Note: the PDK is modified. The flow below ran on IHP SG13G2 with a modified .lib file, in which the cells' delays, pin capacitances and power were randomly rescaled. The results are therefore not those of the original IHP SG13G2. The other PDK files (.lef, .gds, wire RC) are unchanged.

## src/rtl/cpu_ctrl_pkg.sv

```systemverilog
// cpu_ctrl_pkg: shared encodings for the multi-cycle CPU control path.
// Holds the FSM state codes, the opcode/funct values decoded by the
// controller, the datapath mux/ALU encodings, and the packed bundle of
// control outputs. The ALU-control block imports the same ALU_* codes.
package cpu_ctrl_pkg;

    // FSM state codes (plain constants so older blocks can compare raw bits)
    localparam logic [3:0] S_IDLE      = 4'd0;
    localparam logic [3:0] S_FETCH     = 4'd1;
    localparam logic [3:0] S_DECODE    = 4'd2;
    localparam logic [3:0] S_MEM_ADDR  = 4'd3;
    localparam logic [3:0] S_MEM_READ  = 4'd4;
    localparam logic [3:0] S_MEM_WB    = 4'd5;
    localparam logic [3:0] S_MEM_WRITE = 4'd6;
    localparam logic [3:0] S_EXEC_R    = 4'd7;
    localparam logic [3:0] S_R_WB      = 4'd8;
    localparam logic [3:0] S_EXEC_I    = 4'd9;
    localparam logic [3:0] S_I_WB      = 4'd10;
    localparam logic [3:0] S_BRANCH    = 4'd11;
    localparam logic [3:0] S_JUMP      = 4'd12;
    localparam logic [3:0] S_JUMP_REG  = 4'd13;

    // Opcodes (IR[31:26])
    localparam logic [5:0] OP_RTYPE = 6'h00;
    localparam logic [5:0] OP_J     = 6'h02;
    localparam logic [5:0] OP_JAL   = 6'h03;
    localparam logic [5:0] OP_BEQ   = 6'h04;
    localparam logic [5:0] OP_ADDI  = 6'h08;
    localparam logic [5:0] OP_ADDIU = 6'h09;
    localparam logic [5:0] OP_SLTI  = 6'h0a;
    localparam logic [5:0] OP_SLTIU = 6'h0b;
    localparam logic [5:0] OP_ANDI  = 6'h0c;
    localparam logic [5:0] OP_LUI   = 6'h0f;
    localparam logic [5:0] OP_LW    = 6'h23;
    localparam logic [5:0] OP_SW    = 6'h2b;

    // Funct codes (IR[5:0]) that the controller itself cares about
    localparam logic [5:0] F_SLL  = 6'h00;
    localparam logic [5:0] F_SRL  = 6'h02;
    localparam logic [5:0] F_SRA  = 6'h03;
    localparam logic [5:0] F_JR   = 6'h08;
    localparam logic [5:0] F_JALR = 6'h09;

    // ALUOp
    localparam logic [2:0] ALU_ADD   = 3'd0;
    localparam logic [2:0] ALU_SUB   = 3'd1;
    localparam logic [2:0] ALU_RTYPE = 3'd2;
    localparam logic [2:0] ALU_AND   = 3'd3;
    localparam logic [2:0] ALU_SLT   = 3'd4;
    localparam logic [2:0] ALU_SLTU  = 3'd5;

    // Mux selects
    localparam logic [1:0] SRCA_PC      = 2'd0;
    localparam logic [1:0] SRCA_REG     = 2'd1;
    localparam logic [1:0] SRCA_SHAMT   = 2'd2;
    localparam logic [1:0] SRCA_ZERO    = 2'd3;
    localparam logic [1:0] SRCB_REG     = 2'd0;
    localparam logic [1:0] SRCB_FOUR    = 2'd1;
    localparam logic [1:0] SRCB_IMM     = 2'd2;
    localparam logic [1:0] SRCB_IMM_SH2 = 2'd3;
    localparam logic [1:0] PCSRC_ALU    = 2'd0;
    localparam logic [1:0] PCSRC_ALUOUT = 2'd1;
    localparam logic [1:0] PCSRC_JUMP   = 2'd2;
    localparam logic [1:0] PCSRC_REG    = 2'd3;
    localparam logic [1:0] RDST_RT      = 2'd0;
    localparam logic [1:0] RDST_RD      = 2'd1;
    localparam logic [1:0] RDST_RA      = 2'd2;
    localparam logic [1:0] M2R_ALU      = 2'd0;
    localparam logic [1:0] M2R_MDR      = 2'd1;
    localparam logic [1:0] M2R_PC       = 2'd2;

    // All controller outputs as one bundle
    typedef struct packed {
        logic       pc_write;
        logic       pc_write_cond;
        logic       i_or_d;
        logic       mem_read;
        logic       mem_write;
        logic       ir_write;
        logic       reg_write;
        logic [1:0] reg_dst;
        logic [1:0] mem_to_reg;
        logic [1:0] alu_src_a;
        logic [1:0] alu_src_b;
        logic [2:0] alu_op;
        logic       ext_op;
        logic       lui_op;
        logic [1:0] pc_source;
        logic       instr_done;
    } ctrl_t;

    // Shifts take operand A from the shamt field instead of a register
    function automatic logic is_shift(input logic [5:0] funct);
        return (funct == F_SLL) || (funct == F_SRL) || (funct == F_SRA);
    endfunction

endpackage

```

## src/rtl/multicycle_control_if.sv

```systemverilog
// multicycle_control_if: instruction fields in, datapath controls out.
//   master: the control FSM (reads OpCode/Funct, drives controls)
//   slave : the datapath (drives OpCode/Funct from IR, reads controls)
interface multicycle_control_if;
    logic [5:0] OpCode;
    logic [5:0] Funct;
    logic       PCWrite;
    logic       PCWriteCond;
    logic       IorD;
    logic       MemRead;
    logic       MemWrite;
    logic       IRWrite;
    logic       RegWrite;
    logic [1:0] RegDst;
    logic [1:0] MemtoReg;
    logic [1:0] ALUSrcA;
    logic [1:0] ALUSrcB;
    logic [2:0] ALUOp;
    logic       ExtOp;
    logic       LuiOp;
    logic [1:0] PCSource;
    logic       InstrDone;

    modport master (
        input  OpCode, Funct,
        output PCWrite, PCWriteCond, IorD, MemRead, MemWrite, IRWrite,
               RegWrite, RegDst, MemtoReg, ALUSrcA, ALUSrcB, ALUOp,
               ExtOp, LuiOp, PCSource, InstrDone
    );

    modport slave (
        output OpCode, Funct,
        input  PCWrite, PCWriteCond, IorD, MemRead, MemWrite, IRWrite,
               RegWrite, RegDst, MemtoReg, ALUSrcA, ALUSrcB, ALUOp,
               ExtOp, LuiOp, PCSource, InstrDone
    );
endinterface

```

## src/rtl/multicycle_control.sv

```systemverilog
// multicycle_control: main control FSM of the multi-cycle CPU.
// Steps each instruction through fetch/decode/execute/memory/writeback.
// Outputs are Moore: decoded from the state register and the IR fields.
// Ports:
//   clk   - rising-edge clock
//   reset - synchronous, active-high; forces IDLE
//   bus   - master side of multicycle_control_if (OpCode/Funct in,
//           all datapath write enables and mux selects out)
import cpu_ctrl_pkg::*;

module multicycle_control (
    input  logic               clk,
    input  logic               reset,
    multicycle_control_if.master bus
);

    logic [3:0] state, next_state;
    ctrl_t      c;

    always_ff @(posedge clk) begin
        if (reset) state <= S_IDLE;
        else       state <= next_state;
    end

    always_comb begin
        next_state = S_FETCH;
        case (state)
            S_IDLE:     next_state = S_FETCH;
            S_FETCH:    next_state = S_DECODE;
            S_DECODE: begin
                case (bus.OpCode)
                    OP_LW, OP_SW: next_state = S_MEM_ADDR;
                    OP_RTYPE:     next_state = (bus.Funct == F_JR || bus.Funct == F_JALR)
                                               ? S_JUMP_REG : S_EXEC_R;
                    OP_ADDI, OP_ADDIU, OP_ANDI,
                    OP_SLTI, OP_SLTIU, OP_LUI:
                                  next_state = S_EXEC_I;
                    OP_BEQ:       next_state = S_BRANCH;
                    OP_J, OP_JAL: next_state = S_JUMP;
                    default:      next_state = S_FETCH;  // unsupported: NOP
                endcase
            end
            S_MEM_ADDR: next_state = (bus.OpCode == OP_LW) ? S_MEM_READ : S_MEM_WRITE;
            S_MEM_READ: next_state = S_MEM_WB;
            S_EXEC_R:   next_state = S_R_WB;
            S_EXEC_I:   next_state = S_I_WB;
            default:    next_state = S_FETCH;
        endcase
    end

    always_comb begin
        c        = '0;
        // Sign extension is the default everywhere except IDLE (all zero)
        c.ext_op = (state != S_IDLE);
        case (state)
            S_FETCH: begin
                c.mem_read  = 1'b1;
                c.ir_write  = 1'b1;
                c.alu_src_a = SRCA_PC;
                c.alu_src_b = SRCB_FOUR;
                c.alu_op    = ALU_ADD;
                c.pc_source = PCSRC_ALU;
                c.pc_write  = 1'b1;
            end
            S_DECODE: begin
                // Precompute branch target into ALUOut
                c.alu_src_a  = SRCA_PC;
                c.alu_src_b  = SRCB_IMM_SH2;
                c.alu_op     = ALU_ADD;
                // Unsupported opcode finishes here; PC already advanced
                c.instr_done = (next_state == S_FETCH);
            end
            S_MEM_ADDR: begin
                c.alu_src_a = SRCA_REG;
                c.alu_src_b = SRCB_IMM;
                c.alu_op    = ALU_ADD;
            end
            S_MEM_READ: begin
                c.mem_read = 1'b1;
                c.i_or_d   = 1'b1;
            end
            S_MEM_WB: begin
                c.reg_write  = 1'b1;
                c.reg_dst    = RDST_RT;
                c.mem_to_reg = M2R_MDR;
                c.instr_done = 1'b1;
            end
            S_MEM_WRITE: begin
                c.mem_write  = 1'b1;
                c.i_or_d     = 1'b1;
                c.instr_done = 1'b1;
            end
            S_EXEC_R: begin
                c.alu_op    = ALU_RTYPE;
                c.alu_src_b = SRCB_REG;
                c.alu_src_a = is_shift(bus.Funct) ? SRCA_SHAMT : SRCA_REG;
            end
            S_R_WB: begin
                c.reg_write  = 1'b1;
                c.reg_dst    = RDST_RD;
                c.mem_to_reg = M2R_ALU;
                c.instr_done = 1'b1;
            end
            S_EXEC_I: begin
                c.alu_src_b = SRCB_IMM;
                case (bus.OpCode)
                    OP_ANDI: begin
                        c.ext_op = 1'b0;
                        c.alu_op = ALU_AND;
                    end
                    OP_SLTI:  c.alu_op = ALU_SLT;
                    OP_SLTIU: c.alu_op = ALU_SLTU;
                    OP_LUI: begin
                        // Result is imm << 16 passed through the adder with A = 0
                        c.lui_op    = 1'b1;
                        c.alu_src_a = SRCA_ZERO;
                        c.alu_op    = ALU_ADD;
                    end
                    default: begin
                        c.alu_src_a = SRCA_REG;
                        c.alu_op    = ALU_ADD;
                    end
                endcase
            end
            S_I_WB: begin
                c.reg_write  = 1'b1;
                c.reg_dst    = RDST_RT;
                c.mem_to_reg = M2R_ALU;
                c.instr_done = 1'b1;
            end
            S_BRANCH: begin
                c.alu_src_a     = SRCA_REG;
                c.alu_src_b     = SRCB_REG;
                c.alu_op        = ALU_SUB;
                c.pc_write_cond = 1'b1;
                c.pc_source     = PCSRC_ALUOUT;
                c.instr_done    = 1'b1;
            end
            S_JUMP: begin
                c.pc_write   = 1'b1;
                c.pc_source  = PCSRC_JUMP;
                c.instr_done = 1'b1;
                if (bus.OpCode == OP_JAL) begin
                    c.reg_write  = 1'b1;
                    c.reg_dst    = RDST_RA;
                    c.mem_to_reg = M2R_PC;
                end
            end
            S_JUMP_REG: begin
                c.pc_write   = 1'b1;
                c.pc_source  = PCSRC_REG;
                c.instr_done = 1'b1;
                if (bus.Funct == F_JALR) begin
                    c.reg_write  = 1'b1;
                    c.reg_dst    = RDST_RD;
                    c.mem_to_reg = M2R_PC;
                end
            end
            default: c = '0;
        endcase
    end

    assign bus.PCWrite     = c.pc_write;
    assign bus.PCWriteCond = c.pc_write_cond;
    assign bus.IorD        = c.i_or_d;
    assign bus.MemRead     = c.mem_read;
    assign bus.MemWrite    = c.mem_write;
    assign bus.IRWrite     = c.ir_write;
    assign bus.RegWrite    = c.reg_write;
    assign bus.RegDst      = c.reg_dst;
    assign bus.MemtoReg    = c.mem_to_reg;
    assign bus.ALUSrcA     = c.alu_src_a;
    assign bus.ALUSrcB     = c.alu_src_b;
    assign bus.ALUOp       = c.alu_op;
    assign bus.ExtOp       = c.ext_op;
    assign bus.LuiOp       = c.lui_op;
    assign bus.PCSource    = c.pc_source;
    assign bus.InstrDone   = c.instr_done;

endmodule
```

## src/flat_wrapper.sv

```systemverilog
// flat-port wrapper written by rule: the top's interface ports become plain ports
module multicycle_control_flat 
  (clk, reset, bus_OpCode, bus_Funct, bus_PCWrite, bus_PCWriteCond, bus_IorD, bus_MemRead, bus_MemWrite, bus_IRWrite, bus_RegWrite, bus_RegDst, bus_MemtoReg, bus_ALUSrcA, bus_ALUSrcB, bus_ALUOp, bus_ExtOp, bus_LuiOp, bus_PCSource, bus_InstrDone);
  multicycle_control_if bus_i ();
  input  logic clk;
  input  logic reset;
  input wire logic [$bits(bus_i.OpCode)-1:0] bus_OpCode;
  input wire logic [$bits(bus_i.Funct)-1:0] bus_Funct;
  output wire logic [$bits(bus_i.PCWrite)-1:0] bus_PCWrite;
  output wire logic [$bits(bus_i.PCWriteCond)-1:0] bus_PCWriteCond;
  output wire logic [$bits(bus_i.IorD)-1:0] bus_IorD;
  output wire logic [$bits(bus_i.MemRead)-1:0] bus_MemRead;
  output wire logic [$bits(bus_i.MemWrite)-1:0] bus_MemWrite;
  output wire logic [$bits(bus_i.IRWrite)-1:0] bus_IRWrite;
  output wire logic [$bits(bus_i.RegWrite)-1:0] bus_RegWrite;
  output wire logic [$bits(bus_i.RegDst)-1:0] bus_RegDst;
  output wire logic [$bits(bus_i.MemtoReg)-1:0] bus_MemtoReg;
  output wire logic [$bits(bus_i.ALUSrcA)-1:0] bus_ALUSrcA;
  output wire logic [$bits(bus_i.ALUSrcB)-1:0] bus_ALUSrcB;
  output wire logic [$bits(bus_i.ALUOp)-1:0] bus_ALUOp;
  output wire logic [$bits(bus_i.ExtOp)-1:0] bus_ExtOp;
  output wire logic [$bits(bus_i.LuiOp)-1:0] bus_LuiOp;
  output wire logic [$bits(bus_i.PCSource)-1:0] bus_PCSource;
  output wire logic [$bits(bus_i.InstrDone)-1:0] bus_InstrDone;
  assign bus_i.OpCode = bus_OpCode;
  assign bus_i.Funct = bus_Funct;
  assign bus_PCWrite = bus_i.PCWrite;
  assign bus_PCWriteCond = bus_i.PCWriteCond;
  assign bus_IorD = bus_i.IorD;
  assign bus_MemRead = bus_i.MemRead;
  assign bus_MemWrite = bus_i.MemWrite;
  assign bus_IRWrite = bus_i.IRWrite;
  assign bus_RegWrite = bus_i.RegWrite;
  assign bus_RegDst = bus_i.RegDst;
  assign bus_MemtoReg = bus_i.MemtoReg;
  assign bus_ALUSrcA = bus_i.ALUSrcA;
  assign bus_ALUSrcB = bus_i.ALUSrcB;
  assign bus_ALUOp = bus_i.ALUOp;
  assign bus_ExtOp = bus_i.ExtOp;
  assign bus_LuiOp = bus_i.LuiOp;
  assign bus_PCSource = bus_i.PCSource;
  assign bus_InstrDone = bus_i.InstrDone;
  multicycle_control u_core (.clk(clk), .reset(reset), .bus(bus_i));
endmodule
```

## config.mk

```make
export PLATFORM = ihp-sg13g2
export DESIGN_NAME = multicycle_control_flat
export DESIGN_NICKNAME = d
export VERILOG_FILES = /design/src/rtl/cpu_ctrl_pkg.sv /design/src/rtl/multicycle_control_if.sv /design/src/rtl/multicycle_control.sv /design/src/flat_wrapper.sv
export SDC_FILE = /design/constraint.sdc
export NUM_CORES = 1
export LEC_CHECK = 0
export ABC_AREA = 1
export BUFFER_PORTS_ARGS = -buffer_cell sg13g2_buf_2
export CAP_MARGIN = 20
export CORE_AREA = 18 18 81 84
export CTS_BUF_LIST = sg13g2_buf_2
export DETAILED_ROUTE_END_ITERATION = 12
export DIE_AREA = 0 0 99 102
export LIB_FILES = /design/modified/sg13g2_stdcell_typ_1p20V_25C.lib
export PLACE_DENSITY = 0.54
export SYNTH_ARGS = -nofsm -noshare
export SYNTH_HDL_FRONTEND = slang
export SYNTH_SLANG_ARGS = --single-unit
```

## constraint.sdc

```tcl
create_clock -name clk -period 1.8 [get_ports clk]
set_input_delay 0.36 -clock clk [delete_from_list [all_inputs] [get_ports clk]]
set_output_delay 0.36 -clock clk [all_outputs]
set_load 0.01 [all_outputs]
```

## ihp-sg13g2_excerpts/config.mk

```make
# From ihp-sg13g2/config.mk (excerpt)
# A value set with ?= is a default, which the design's own settings replace.
export DONT_USE_CELLS += \
sg13g2_lgcp_1 \
sg13g2_sighold \
sg13g2_slgcp_1 \
sg13g2_dfrbp_2
export IO_PLACER_V ?= Metal2
export IO_PLACER_H ?= Metal3
export MIN_ROUTING_LAYER    ?= Metal2
export MAX_ROUTING_LAYER    ?= Metal5
```

## ihp-sg13g2_excerpts/tech.lef

```lef
# From ihp-sg13g2/lef/sg13g2_tech.lef (excerpt)
LAYER Metal1
  TYPE ROUTING ;
  DIRECTION HORIZONTAL ;
  PITCH 0.42 ;
  WIDTH 0.16 ;
END Metal1
LAYER Metal2
  TYPE ROUTING ;
  DIRECTION VERTICAL ;
  PITCH 0.48 ;
  WIDTH 0.20 ;
END Metal2
LAYER Metal3
  TYPE ROUTING ;
  DIRECTION HORIZONTAL ;
  PITCH 0.42 ;
  WIDTH 0.20 ;
END Metal3
LAYER Metal4
  TYPE ROUTING ;
  DIRECTION VERTICAL ;
  PITCH 0.48 ;
  WIDTH 0.20 ;
END Metal4
LAYER Metal5
  TYPE ROUTING ;
  DIRECTION HORIZONTAL ;
  PITCH 0.42 ;
  WIDTH 0.20 ;
END Metal5
# From ihp-sg13g2/lef/sg13g2_stdcell.lef (excerpt)
SITE CoreSite
  CLASS CORE ;
  SIZE 0.48 BY 3.78 ;
END CoreSite
```

## ihp-sg13g2_excerpts/setRC.tcl

```tcl
# From ihp-sg13g2/setRC.tcl (excerpt)
# Resistance in kohm and capacitance in pF, per um of wire. Final timing uses extracted values instead.
set_layer_rc -layer Metal2 -resistance 2.53519E-03 -capacitance 1.69121E-04
set_layer_rc -layer Metal3 -resistance 1.54329E-03 -capacitance 1.82832E-04
set_layer_rc -layer Metal4 -resistance 6.31424E-04 -capacitance 1.66454E-04
set_layer_rc -layer Metal5 -resistance 6.84051E-04 -capacitance 8.57431E-05
set_wire_rc -signal -resistance 2.07259E-03 -capacitance 1.73072E-04
set_wire_rc -clock -resistance 2.48603E-03 -capacitance 1.44812E-04
```

## ihp-sg13g2_excerpts/modified/cells.lib

```liberty
/* Modified .lib (not the original IHP SG13G2 values) */
/* Excerpt of the modified library that the flow read. Cells: for some kinds of gate, the type with
   the most total area after synthesis of the first run. Some cells of the worst setup path after
   layout of the first run are included. Some of that path's arcs have their delay table, with only
   the index points near the path's slews and loads. Further tables are examples, with their first
   few index points only. Other cells, attributes and tables are omitted. */
/* /design/modified/sg13g2_stdcell_typ_1p20V_25C.lib (modified) */
library (sg13g2_stdcell_typ_1p20V_25C) {
  delay_model : table_lookup;
  capacitive_load_unit (1,pf);
  leakage_power_unit : "1pW";
  time_unit : "1ns";
  voltage_unit : "1V";
  nom_voltage : 1.2;
  power_lut_template (POWER_7x7ds1) {
    variable_1 : input_transition_time;
    variable_2 : total_output_net_capacitance;
  }
  lu_table_template (TIMING_DELAY_7x7ds1) {
    variable_1 : input_net_transition;
    variable_2 : total_output_net_capacitance;
  }
  power_lut_template (passive_POWER_7x1ds1) {
    variable_1 : input_transition_time;
  }
  cell (sg13g2_a21oi_1) {
    area : 9.072;
    cell_leakage_power : 203.769;
    pin (Y) {
      direction : "output";
      function : "!((A1*A2)+B1)";
      timing () {
        related_pin : "A1";
        timing_sense : negative_unate;
        timing_type : combinational;
        cell_rise (TIMING_DELAY_7x7ds1) {
          index_1 ("0.0186, 0.0966, 0.174");
          index_2 ("0.001, 0.0234");
          values ( \
            "0.0426883, 0.16262", \
            "0.0661095, 0.192157", \
            "0.0789303, 0.216991" \
          );
        }
      }
    }
    pin (A1) {
      direction : "input";
      capacitance : 0.00298378;
    }
    pin (A2) {
      direction : "input";
      capacitance : 0.003019;
    }
    pin (B1) {
      direction : "input";
      capacitance : 0.00284951;
    }
  }
  cell (sg13g2_buf_2) {
    area : 9.072;
    pin (X) {
      direction : "output";
      function : "A";
      timing () {
        related_pin : "A";
        timing_sense : positive_unate;
        timing_type : combinational;
        cell_rise (TIMING_DELAY_7x7ds1) {
          index_1 ("0.0186, 0.0966");
          index_2 ("0.001, 0.0468");
          values ( \
            "0.0684033, 0.153966", \
            "0.11408, 0.200962" \
          );
        }
      }
    }
    pin (A) {
      direction : "input";
      capacitance : 0.00251449;
    }
  }
  cell (sg13g2_dfrbpq_1) {
    area : 48.9888;
    cell_leakage_power : 964.875;
    pin (Q) {
      direction : "output";
      function : "IQ";
      timing () {
        related_pin : "CLK";
        timing_sense : non_unate;
        timing_type : rising_edge;
        cell_rise (TIMING_DELAY_7x7ds1) {
          index_1 ("0.0186, 0.0966");
          index_2 ("0.001, 0.0234");
          values ( \
            "0.112545, 0.15952", \
            "0.139596, 0.186985" \
          );
        }
      }
    }
    pin (CLK) {
      direction : "input";
      capacitance : 0.00301895;
      internal_power () {
        rise_power (passive_POWER_7x1ds1) {
          index_1 ("0.0186, 0.0966, 0.174");
          values ( \
            "0.0132562, 0.0127926, 0.0128243" \
          );
        }
      }
    }
    pin (D) {
      direction : "input";
      capacitance : 0.00154739;
    }
    pin (RESET_B) {
      direction : "input";
      capacitance : 0.00554446;
    }
    ff (IQ,IQN) {
      clear : "RESET_B'";
      clocked_on : "CLK";
      next_state : "D";
    }
  }
  cell (sg13g2_inv_1) {
    area : 5.4432;
    cell_leakage_power : 125.376;
    pin (Y) {
      direction : "output";
      function : "!(A)";
      timing () {
        related_pin : "A";
        timing_sense : negative_unate;
        timing_type : combinational;
        cell_rise (TIMING_DELAY_7x7ds1) {
          index_1 ("0.0186, 0.0966, 0.174, 0.3294");
          index_2 ("0.001, 0.0234");
          values ( \
            "0.0217986, 0.0899907", \
            "0.0422234, 0.135022", \
            "0.0524269, 0.170692", \
            "0.065137, 0.225872" \
          );
        }
      }
    }
    pin (A) {
      direction : "input";
      capacitance : 0.00326889;
    }
  }
  cell (sg13g2_nand2_1) {
    area : 7.2576;
    cell_leakage_power : 99.9321;
    pin (Y) {
      direction : "output";
      function : "!(A*B)";
      internal_power () {
        related_pin : "B";
        rise_power (POWER_7x7ds1) {
          index_1 ("0.0186, 0.0966");
          index_2 ("0.001, 0.0234, 0.039");
          values ( \
            "0.00276214, 0.00297105, 0.0029361", \
            "0.00254612, 0.00277829, 0.00278565" \
          );
        }
      }
    }
    pin (A) {
      direction : "input";
      capacitance : 0.00222217;
    }
    pin (B) {
      direction : "input";
      capacitance : 0.00229315;
    }
  }
  cell (sg13g2_nand4_1) {
    area : 10.8864;
    pin (Y) {
      direction : "output";
      function : "!(A*B*C*D)";
      timing () {
        related_pin : "A";
        timing_sense : negative_unate;
        timing_type : combinational;
        cell_fall (TIMING_DELAY_7x7ds1) {
          index_1 ("0.0186, 0.0966, 0.174");
          index_2 ("0.001, 0.0234, 0.039");
          values ( \
            "0.0588565, 0.243296, 0.369476", \
            "0.0857823, 0.277586, 0.404239", \
            "0.104754, 0.311827, 0.439277" \
          );
        }
      }
    }
    pin (A) {
      direction : "input";
      capacitance : 0.00221069;
    }
    pin (B) {
      direction : "input";
      capacitance : 0.00231796;
    }
    pin (C) {
      direction : "input";
      capacitance : 0.00233238;
    }
    pin (D) {
      direction : "input";
      capacitance : 0.00230949;
    }
  }
  cell (sg13g2_nor2_1) {
    area : 7.2576;
    cell_leakage_power : 119.41;
    pin (Y) {
      direction : "output";
      function : "!(A+B)";
      internal_power () {
        related_pin : "B";
        rise_power (POWER_7x7ds1) {
          index_1 ("0.0186, 0.0966");
          index_2 ("0.001, 0.0234, 0.039");
          values ( \
            "0.0025335, 0.00300736, 0.0030102", \
            "0.00243888, 0.00272008, 0.00276036" \
          );
        }
      }
    }
    pin (A) {
      direction : "input";
      capacitance : 0.00261498;
    }
    pin (B) {
      direction : "input";
      capacitance : 0.00251039;
    }
  }
  cell (sg13g2_nor2_2) {
    area : 10.8864;
    pin (Y) {
      direction : "output";
      function : "!(A+B)";
      timing () {
        related_pin : "A";
        timing_sense : negative_unate;
        timing_type : combinational;
        cell_rise (TIMING_DELAY_7x7ds1) {
          index_1 ("0.0186, 0.0966, 0.174");
          index_2 ("0.001, 0.0234, 0.039");
          values ( \
            "0.0319096, 0.0860244, 0.122764", \
            "0.0508098, 0.110887, 0.148271", \
            "0.0604182, 0.130191, 0.169756" \
          );
        }
      }
    }
    pin (A) {
      direction : "input";
      capacitance : 0.00499086;
    }
    pin (B) {
      direction : "input";
      capacitance : 0.00481972;
    }
  }
  cell (sg13g2_o21ai_1) {
    area : 9.072;
    cell_leakage_power : 149.435;
    pin (Y) {
      direction : "output";
      function : "!((A1+A2)*B1)";
      timing () {
        related_pin : "A1";
        timing_sense : negative_unate;
        timing_type : combinational;
        cell_rise (TIMING_DELAY_7x7ds1) {
          index_1 ("0.0186, 0.0966");
          index_2 ("0.001, 0.0234");
          values ( \
            "0.0782046, 0.261644", \
            "0.111558, 0.299557" \
          );
        }
      }
    }
    pin (A1) {
      direction : "input";
      capacitance : 0.0034727;
    }
    pin (A2) {
      direction : "input";
      capacitance : 0.00344082;
    }
    pin (B1) {
      direction : "input";
      capacitance : 0.00330592;
    }
  }
  cell (sg13g2_or3_1) {
    area : 12.7008;
    cell_leakage_power : 173.131;
    pin (X) {
      direction : "output";
      function : "(A+B+C)";
      timing () {
        related_pin : "A";
        timing_sense : positive_unate;
        timing_type : combinational;
        cell_rise (TIMING_DELAY_7x7ds1) {
          index_1 ("0.0186, 0.0966, 0.174");
          index_2 ("0.001, 0.0234");
          values ( \
            "0.0677842, 0.138807", \
            "0.110714, 0.182151", \
            "0.139901, 0.212484" \
          );
        }
      }
    }
    pin (A) {
      direction : "input";
      capacitance : 0.0028796;
    }
    pin (B) {
      direction : "input";
      capacitance : 0.00280567;
    }
    pin (C) {
      direction : "input";
      capacitance : 0.00266742;
    }
  }
  cell (sg13g2_tiehi) {
    area : 7.2576;
    cell_leakage_power : 103.358;
    pin (L_HI) {
      direction : "output";
      function : "1";
    }
  }
}
```

(results with the modified .lib)
### Use of the excerpt's cells after synthesis of the first run

Instances and area:

| cell | number | area (sq um) |
|---|---|---|
| nor2_1 | 29 | 210.5 |
| dfrbpq_1 | 4 | 196.0 |
| nand2_1 | 18 | 130.6 |
| inv_1 | 20 | 108.9 |
| a21oi_1 | 6 | 54.4 |
| nor2_2 | 5 | 54.4 |
| o21ai_1 | 3 | 27.2 |
| or3_1 | 1 | 12.7 |
| nand4_1 | 1 | 10.9 |
| tiehi | 1 | 7.3 |
| other types (9) | 40 | 395.5 |
| all cells | 128 | 1208.4 |

### Cell delays on the worst setup path of the routed design of the first run

Loads are pin plus wire capacitance. Wire resistance can move a delay away from a plain table lookup.

| launch | value |
|---|---|
| kind | input -> output |
| arrival at the input port | 0.3600 ns |

Arc by arc:

| cell | pins | edges | wire delay to the input (ns) | slew at the input (ns) | fanout | load capacitance (pF) | arc delay (ns) |
|---|---|---|---|---|---|---|---|
| buf_2 | A->X | fall->fall | 0.0000 | 0.0001 | 6 | 0.0232 | 0.1000 |
| nor2_2 | A->Y | fall->rise | 0.0003 | 0.0571 | 3 | 0.0093 | 0.0622 |
| nand3_1 | B->Y | rise->fall | 0.0001 | 0.0481 | 3 | 0.0116 | 0.1322 |
| inv_1 | A->Y | fall->rise | 0.0001 | 0.1222 | 2 | 0.0070 | 0.0727 |
| nand4_1 | A->Y | rise->fall | 0.0001 | 0.0566 | 2 | 0.0105 | 0.1514 |
| nand2_2 | A->Y | fall->rise | 0.0001 | 0.1522 | 2 | 0.0077 | 0.0631 |
| nor2_1 | B->Y | rise->fall | 0.0000 | 0.0501 | 1 | 0.0048 | 0.0332 |
| nand2_2 | A->Y | fall->rise | 0.0000 | 0.0290 | 1 | 0.0037 | 0.0278 |
| buf_2 | A->X | rise->rise | 0.0000 | 0.0270 | 1 | 0.0131 | 0.0959 |

| end of the path | value |
|---|---|
| arrival | 1.0994 ns |
| required time | 1.4400 ns |
| slack | 0.3406 ns |

(results with the modified .lib)
==> key figures, run 1 <==
Status
  – Status: finished, final reports clean

Placement
  – PortBufs: 36
  – Worst slack, placed: 333 ps
  – Placed insts: 167
  – DP HPWL: 2990 um
  – Routability cong.: 0.452

Yosys
  – Area leader, netlist: nor2_1
  – Top-count cell post-synth: nor2_1
  – Area share of the largest cell type after synthesis: 17.4%
  – Ranking of synthesized cells by area: nor2_1, dfrbpq_1, nand2_1
  – Synth warn: 1
  – Top cells by count, synth: nor2_1, inv_1, nand2_1, nand3_1
  – Post-synth top flop: dfrbpq_1
  – Register area share after synthesis: 16.2%
  – Yosys reg bits: 4
  – Post-Syn Area: 1210 um2
  – Syn Inst Count: 128
  – Syn_area_per_cell: 9.44 um2
  – Post-synth cell types: 19

CTS
  – Postcts setup bufs: 0
  – Hold_buf cts: 0
  – Cts repair resizes: 0
  – CTS buffer count: 3
  – CTS H-tree depth: 1
  – CTS root buffer: buf_2
  – Clk buf depth: 2
  – Clock Sink Count: 4
  – CTS clk-pin slew, worst paths: 40 ps
  – Worst skew pair latency: 170 ps
  – CTS tree: done

Finish
  – Largest register FFs: 4
  – Layout fillers: 299
  – Multi-input logic area: 875 um2
  – Share of post-route cells with drive strength above 1: 31.2%
  – Storage cell area: 196 um2
  – Most flops, register: u_core.state
  – Non-Filler Instances: 170
  – Diodes inserted: 0
  – Top Registers: u_core.state (4)
  – Layout Nets: 186
  – Synth-to-layout area growth: 31.1%

Worst setup path
  – Worst path max stage delay: 150 ps
  – CP Capture Type: primary output
  – Worst Path Required: 1440 ps
  – Setup CP Type: input port to primary output
  – Worst setup SP type: input port
  – Critical-path maximum fanout: 6
  – Crit path max-delay cell type: nand4_1
  – Critical path, cell by cell: buf_2, nor2_2, nand3_1, inv_1, nand4_1, nand2_2, nor2_1, nand2_2, buf_2
  – Worst Path Arrival: 1100 ps

Route
  – Via/cell ratio: 5.04
  – Initial drt markers: 43
  – Metal2 WL: 1880 um
  – DR WL/cell: 19.7 um
  – DR WL Metal4: 36 um
  – Post-DRT Antenna Nets: 0
  – DRT Pass-1 Iters: 4
  – Routed WL: 3340 um
  – Total number of vias: 856
  – Remaining DRCs: 0
  – Metal3 wire length: 1430 um

GRT
  – Initial antenna violation count: 0
  – Vias in the first global route: 888
  – Total global-route track usage: 4.80%
  – Largest net degree at the start of global routing: 9
  – Grt ovf: 0
  – First-pass GRT wire length: 5390 um

Floorplan
  – Initial Util: 30.1%
  – Die area: 10,100 um2
  – Die Width: 99 um
  – Core Area: 4010 um2
  – Die Y: 102 um
  – Boundary pin count: 37
  – N_taps: 0
  – Rows: 17

STA
  – Min Tclk post-route: 1460 ps
  – Fin. Hold Viols: 0
  – Pins Over Slew Limit: 0
  – RSZ-0062 raised after global routing: false
  – Fin Clk Skew: 1.50 ps
  – Max Fclk: 0.685 GHz
  – Worst relative slew slack: 93.9%
  – Setup tns final: 0 ps
  – Final Cycle Share: 81.1%
  – Pins over their fanout limit: 0
  – Final worst setup slack: 341 ps
  – Worst-Margin Slew: 152 ps
  – Setup violations, final: 0

Power
  – PwrDens: 393 nW/um2
  – Maximum vdd drop: 0.00361 V
  – Power Total: 0.622 mW
  – LEAKAGE: 270 nW

Job
  – Max_cap viols: 0

Worst hold path
  – Hold/Removal Path Class: input port to flip-flop
-- cell families after synthesis --
kind of cell	after synthesis	synth area share (%)
simple gates	91	65.6
buf+inv	23	10.8
compound gates	9	6.76
flops	4	16.2
other cells	1	0.601
-- path summary, 6_finish.rpt --
check / from / slack [ps] / cells past startpoint / endpoint
setup / recovery: bus_OpCode[3] / 340 / 9 / bus_RegWrite
hold / removal: reset / 330 / 2 / u_core.state[1]$_SDFF_PP0_
setup reg to reg: u_core.state[1]$_SDFF_PP0_ / 1020 / 8 / u_core.state[0]$_SDFF_PP0_
hold reg to reg: u_core.state[2]$_SDFF_PP0_ / 410 / 5 / u_core.state[1]$_SDFF_PP0_
-- area by class of cell --
class	count	area share, %
inverters	23	8.25
flip-flops and latches	4	12.4
tie cells	4	1.83
repair buffers	36	20.6
clock buffers	3	1.72
multi-input cells	100	55.2
-- critical path: cells and delay by family --
| family | cells | cell delay, ps |
|---|---|---|
| buffers and inverters | 3 | 270 |
| and+or+nand+nor | 6 | 460 |
-- cells in the final DEF (no fill, tap or decap), types with 5 or more instances in the layout --
master	count
nor2b_1	5
nand2_1	18
nor2_1	29
inv_1	20
nor2_2	5
buf_2	39
a21oi_1	6
nor3_1	7
nand3_1	9
nand2b_1	7
-- stage by stage --
stage	instance area (um2)	hold WS, ps	utilization [%]
floorplan	1230	337	-
global placement	1560	402	38.8
detailed placement	1560	400	38.8
CTS	1580	327	39.5
global route	1580	329	39.5
finish	1580	328	39.5
-- report_power, final --
part	switching [mW]	internal [mW]
registers	0.0222	0.183
logic	0.167	0.184
clock network	0.0218	0.0431
-- per-layer routing --
| layer | GRT usage (%) | part of all wire [%] | up-vias |
|---|---|---|---|
| Metal4 | 0 | 1.1 | 0 |
| Metal5 | 0 | 0 | - |
| Metal2 | 12.6 | 56 | 369 |
| Metal3 | 7.17 | 43 | 8 |
| Metal1 | - | - | 479 |
Power figures use the tool's default switching activity.
==> run 2, diff against run 1 <==
--- a/config.mk
+++ b/config.mk
@@ -5,7 +5,7 @@
 export SDC_FILE = /design/constraint.sdc
 export NUM_CORES = 1
 export LEC_CHECK = 0
-export ABC_AREA = 1
+export ABC_AREA = 0
 export BUFFER_PORTS_ARGS = -buffer_cell sg13g2_buf_2
 export CAP_MARGIN = 20
 export CORE_AREA = 18 18 81 84
==> constraint.sdc (replaced) <==
create_clock -name clk -period 1.5 [get_ports clk]
set_input_delay 0.3 -clock clk [delete_from_list [all_inputs] [get_ports clk]]
set_output_delay 0.3 -clock clk [all_outputs]
set_load 0.01 [all_outputs]
(results with the modified .lib)
==> run 2 against run 1 <==
Against the previous run:
- die area unchanged
- count of clock-buffer cells in the layout unchanged
- largest cell class unchanged
- register-to-register slack got worse by 400 ps
- combinational power decreased by 34%
- sequential power decreased by 2%
- critical path type unchanged
- routed wire length increased by 4.6%
- critical path depth decreased by 2
- synthesized area decreased by 1.5%
- clock skew increased by 3.0 ps
==> key figures, run 2 <==
Worst setup path
  – Worst path max stage delay: 200 ps
  – Crit Reg-Reg Endpoint: u_core.state[2]$_SDFF_PP0_
  – Worst setup SP type: input port
  – Worst Path Arrival: 1130 ps
  – CP Capture Type: primary output
  – Reg2reg start: u_core.state[0]$_SDFF_PP0_
  – Setup CP Type: input port to primary output
  – Worst Path Required: 1200 ps
  – Critical path, cell by cell: buf_16, inv_4, nand3b_1, or3_1, o21ai_1, a22oi_1, buf_2
  – Critical-path maximum fanout: 5
  – R2R Setup Slk: 620 ps
  – Reg2reg path depth: 6
  – Crit path max-delay cell type: or3_1

Route
  – Remaining DRCs: 0
  – DR WL Metal4: 52 um
  – Total number of vias: 903
  – Via/cell ratio: 5.38
  – Routed WL: 3500 um
  – Initial drt markers: 80
  – Metal3 wire length: 1460 um
  – Post-DRT Antenna Nets: 0
  – DR WL/cell: 20.8 um
  – DRT Pass-1 Iters: 4
  – Metal2 WL: 1990 um

GRT
  – Initial antenna violation count: 0
  – Vias in the first global route: 962
  – First-pass GRT wire length: 5490 um
  – Largest net degree at the start of global routing: 9
  – Grt ovf: 0
  – Total global-route track usage: 4.74%

Finish
  – Top Registers: u_core.state (4)
  – Largest register FFs: 4
  – Share of post-route cells with drive strength above 1: 26.8%
  – Commonest cells after routing, fill and taps aside: buf_2, nand2_1, nor2_1
  – Commonest non-fill, non-tap cell in the layout: buf_2
  – Diodes inserted: 0
  – Most flops, register: u_core.state
  – Synth-to-layout area growth: 44.7%
  – Non-Filler Instances: 168
  – Layout Nets: 184
  – Layout fillers: 283

Yosys
  – Area share of the largest cell type after synthesis: 16.5%
  – Top-count cell post-synth: nand2_1
  – Post-synth top flop: dfrbpq_1
  – Syn Inst Count: 115
  – Ranking of synthesized cells by area: dfrbpq_1, nand2_1, nor2_1
  – Post-synth cell types: 27
  – Area leader, netlist: dfrbpq_1
  – Register area share after synthesis: 16.5%
  – Synth warn: 1
  – Post-Syn Area: 1190 um2
  – Yosys reg bits: 4
  – Top cells by count, synth: nand2_1, nor2_1, nor3_1, a21oi_1
  – Syn_area_per_cell: 10.3 um2

CTS
  – CTS root buffer: buf_2
  – CTS tree: done
  – CTS H-tree depth: 1
  – CTS clk-pin slew, worst paths: 40 ps
  – Hold_buf cts: 0
  – Clk buf depth: 2
  – CTS buffer count: 3
  – Worst skew pair latency: 170 ps
  – Clock Sink Count: 4

Status
  – Status: finished, final reports clean

Worst hold path
  – Hold EP: u_core.state[3]$_SDFF_PP0_
  – Hold path startpoint: reset
  – Hold depth: 2
  – Hold/Removal Path Class: input port to flip-flop

STA
  – Pins over their fanout limit: 0
  – Max Fclk: 0.700 GHz
  – Hold_ws: 263 ps
  – Worst-Margin Slew: 187 ps
  – Worst relative slew slack: 92.5%
  – Setup violations, final: 0
  – Final worst setup slack: 71.4 ps
  – Fin. Hold Viols: 0
  – Setup tns final: 0 ps
  – Final Cycle Share: 95.2%
  – Min Tclk post-route: 1430 ps
  – RSZ-0062 raised after global routing: true
  – Fin Clk Skew: 4.50 ps
  – Pins Over Slew Limit: 0

Power
  – PwrDens: 297 nW/um2
  – Power share of the combinational group: 45.4%
  – Maximum vdd drop: 0.00256 V
  – Clock power frac: 15.6%
  – Psw: 0.142 mW
  – LEAKAGE: 262 nW
  – Switching Fraction: 27.7%
  – Sequential share of power: 39.1%
  – Internal: 0.370 mW

Floorplan
  – Die Y: 102 um
  – Initial Util: 29.7%
  – Die Width: 99 um
  – N_taps: 0
  – Rows: 17
  – Die area: 10,100 um2
  – Core Area: 4010 um2
  – Boundary pin count: 37

Job
  – Max_cap viols: 0

Placement
  – Worst slack, placed: 34.8 ps
  – Placed insts: 162
  – Routability cong.: 0.490
  – PortBufs: 36
  – DP HPWL: 2950 um
## run 2: cell count changes after synthesis, sizes merged, moves of 5 or more
cell    change
inv        -16
nor2       -18
or2         +5
nand3       -7
nand2       -5
nand2b      -6
## run 2: logic make-up after synthesis
logic type,Yosys count,share of synthesized area [%]
xor gates and xnor gates,2,2.44
and+or+nand+nor,73,53.5
buffers and inverters,11,6.10
other,1,0.610
DFF,4,16.5
AOI/OAI and AO/OA,23,19.4
muxes,1,1.52
## run 2: worst max-delay path by stage
stage / startpoint / end / slack, ps / cells past startpoint
2_1_floorplan: bus_OpCode[0] / bus_InstrDone / 270 / 5
3_3_place_gp: bus_OpCode[0] / bus_InstrDone / 40 / 7
3_5_place_dp: bus_OpCode[1] / bus_InstrDone / 30 / 7
4_1_cts: bus_OpCode[1] / bus_InstrDone / 30 / 7
5_1_grt: bus_OpCode[0] / bus_ExtOp / -8 / 7
6_report: bus_OpCode[0] / bus_ExtOp / 70 / 7
## run 2: stage by stage
step | power [mW] | cell area (um2) | util (%)
finish | 0.512 | 1720 | 42.9
global route | 0.546 | 1720 | 42.9
CTS | 0.502 | 1620 | 40.5
detailed placement | 0.423 | 1590 | 39.8
floorplan | 0.329 | 1210 | -
global placement | 0.421 | 1590 | 39.8
## run 2: routing by layer
layer,GRT usage [%],vias up,share of wire (%)
Metal1,-,502,-
Metal5,0,-,0
Metal4,0,0,1.5
Metal3,6.95,17,42
Metal2,12.6,384,57
## run 2: final cells by class
cell class | instances | area [um2] | area share (%)
Timing Repair Buffer | 51 | 504 | 29.3
Sequential cell | 4 | 196 | 11.4
Multi-Input combinational cell | 99 | 922 | 53.5
Inverter | 7 | 43.5 | 2.53
Clock buffer | 3 | 27.2 | 1.58
Tie cell | 4 | 29.0 | 1.69
## run 2: power groups by stage
stage               combinational, mW  sequential, mW  clock, mW
finish                          0.232           0.200     0.0796
global placement                0.219           0.202          0
detailed placement              0.220           0.202          0
CTS                             0.221           0.200     0.0803
floorplan                       0.134           0.195          0
global route                    0.258           0.202     0.0860
## run 2: repair_timing
item	4_1_cts	5_1_grt
endpoints found under the setup margin	0	3
hold endpoints to repair	0	0
resized for setup	0	8
setup buffers	0	3
## run 2: critical path, delay by kind of cell
family | cells | cell delay, ps
and+or+nand+nor | 2 | 380
AOI/OAI and AO/OA | 2 | 230
buffers and inverters | 3 | 210
==> run 3, diff against run 2 <==
--- a/config.mk
+++ b/config.mk
@@ -12,6 +12,8 @@
 export CTS_BUF_LIST = sg13g2_buf_2
 export DETAILED_ROUTE_END_ITERATION = 12
 export DIE_AREA = 0 0 99 102
+export GPL_TIMING_DRIVEN = 0
+export HOLD_SLACK_MARGIN = 0.03
 export LIB_FILES = /design/modified/sg13g2_stdcell_typ_1p20V_25C.lib
 export PLACE_DENSITY = 0.54
 export SYNTH_ARGS = -nofsm -noshare
==> constraint.sdc (replaced) <==
create_clock -name clk -period 1.4 [get_ports clk]
set_input_delay 0.28 -clock clk [delete_from_list [all_inputs] [get_ports clk]]
set_output_delay 0.28 -clock clk [all_outputs]
set_load 0.01 [all_outputs]
(results with the modified .lib)
==> run 3 against run 2 <==
Against the previous run:
- combinational power grew 38%
- worst setup slack lost 54 ps
- die area is the same
- cell area grew 9.6%
- largest power group unchanged
==> key figures, run 3 (synthesis gave the netlist of run 2 again) <==
Power
  – Maximum vdd drop: 0.00271 V
  – PwrDens: 325 nW/um2
  – LEAKAGE: 251 nW
  – Power Total: 0.613 mW

Worst setup path
  – Crit Reg-Reg Endpoint: u_core.state[3]$_SDFF_PP0_
  – Worst setup SP type: input port
  – Critical-path maximum fanout: 4
  – CP Capture Type: primary output
  – Reg2reg start: u_core.state[1]$_SDFF_PP0_
  – R2R Setup Slk: 520 ps
  – Worst Path Required: 1120 ps
  – Reg2reg path depth: 6
  – Worst setup startpoint: bus_OpCode[0]
  – Setup CP Type: input port to primary output
  – Worst Path Arrival: 1100 ps

CTS
  – CTS tree: done
  – CTS clk-pin slew, worst paths: 40 ps
  – Hold_buf cts: 0
  – Clk buf depth: 2
  – CTS buffer count: 3
  – Clock Sink Count: 4
  – CTS H-tree depth: 1
  – CTS root buffer: buf_2
  – Worst skew pair latency: 170 ps

GRT
  – First-pass GRT wire length: 5800 um
  – Total global-route track usage: 5.04%
  – Largest net degree at the start of global routing: 9
  – Grt ovf: 0
  – Initial antenna violation count: 0
  – Vias in the first global route: 968

Route
  – DRT Pass-1 Iters: 4
  – Initial drt markers: 54
  – Total number of vias: 939
  – Routed WL: 3820 um
  – DR WL/cell: 22.6 um
  – Remaining DRCs: 0
  – Post-DRT Antenna Nets: 0
  – Via/cell ratio: 5.56

Finish
  – Share of post-route cells with drive strength above 1: 36.7%
  – Commonest non-fill, non-tap cell in the layout: buf_2
  – Diodes inserted: 0
  – Synth-to-layout area growth: 58.5%
  – Non-Filler Instances: 169
  – Top Registers: u_core.state (4)
  – Largest register FFs: 4
  – Layout Nets: 185
  – Most flops, register: u_core.state
  – Fin util: 47.1%
  – Post-route cell area: 1890 um2
  – Commonest cells after routing, fill and taps aside: buf_2, nor2_1, nand2_1

Status
  – Status: finished, final reports clean

STA
  – Hold_ws: 184 ps
  – Fin. Hold Viols: 0
  – Pins over their fanout limit: 0
  – Max Fclk: 0.723 GHz
  – Final worst setup slack: 17.7 ps
  – Pins Over Slew Limit: 0
  – Min Tclk post-route: 1380 ps
  – Final Cycle Share: 98.7%
  – Fin Clk Skew: 0.820 ps
  – RSZ-0062 raised after global routing: true
  – Setup tns final: 0 ps
  – Worst relative slew slack: 93.6%
  – Setup violations, final: 0
  – Worst-Margin Slew: 159 ps

Floorplan
  – Rows: 17
  – Core Area: 4010 um2
  – N_taps: 0
  – Initial Util: 29.7%
  – Die Width: 99 um
  – Boundary pin count: 37
  – Die area: 10,100 um2
  – Die Y: 102 um

Worst hold path
  – Hold/Removal Path Class: flip-flop to flip-flop
  – Hold depth: 1
  – Hold path startpoint: u_core.state[3]$_SDFF_PP0_
  – Hold EP: u_core.state[2]$_SDFF_PP0_

Job
  – Max_cap viols: 0

Placement
  – Worst slack, placed: -101 ps
  – Placed cell area: 1570 um2
  – DP HPWL: 2980 um
  – PortBufs: 36
  – Placed insts: 159
  – Routability cong.: 0.501
run 3: cell count changes in the layout (fill, tap and decap cells not counted), moves of 2 or more:
cell	change
nand2_1	-4
a21oi_1	-2
a21oi_2	+2
buf_4	+2
buf_1	-6
nand2_2	+4
buf_8	+4
inv_2	+2
run 3: cell type report:
cell class	instances	area, um2
flip-flops and latches	4	198
tie cells	4	29.0
plain buffers	4	65.3
inverters	7	41.7
multi-input cells	99	962
repair buffers	48	564
fillers	272	2120
clock buffers	3	27.2
run 3: routing by layer:
metal | GRT usage (%) | up-vias | wire length (um)
Metal2 | 12.9 | 420 | 2160
Metal5 | 0 | - | 0
Metal4 | 0 | 0 | 64
Metal1 | - | 503 | -
Metal3 | 7.77 | 16 | 1600
run 3: worst max-delay path by stage:
stage                      to  cells past startpoint
3_5_place_dp    bus_InstrDone                      7
3_3_place_gp    bus_InstrDone                      7
6_report        bus_InstrDone                      7
5_1_grt         bus_InstrDone                      7
4_1_cts        bus_ALUSrcA[0]                      7
2_1_floorplan   bus_InstrDone                      5
run 3: report_power, final:
group	switching [mW]	internal [mW]	total [mW]
sequential	0.00635	0.203	0.210
combinational	0.131	0.189	0.320
clock	0.0282	0.0554	0.0838
total	0.165	0.447	0.613
run 3: critical path: stages:
cell and delay [ps]:
buf_16 70, and2_2 110, o21ai_1 100, nand4_1 130
a21o_1 140, a221oi_1 130, buf_2 140
run 3: timing repair:
action | 4_1_cts | 5_1_grt
endpoints found under the hold margin | 0 | 0
setup buffers | 2 | 6
pin swaps | 5 | 9
endpoints found under the setup margin | 12 | 10
resized for setup | 14 | 19
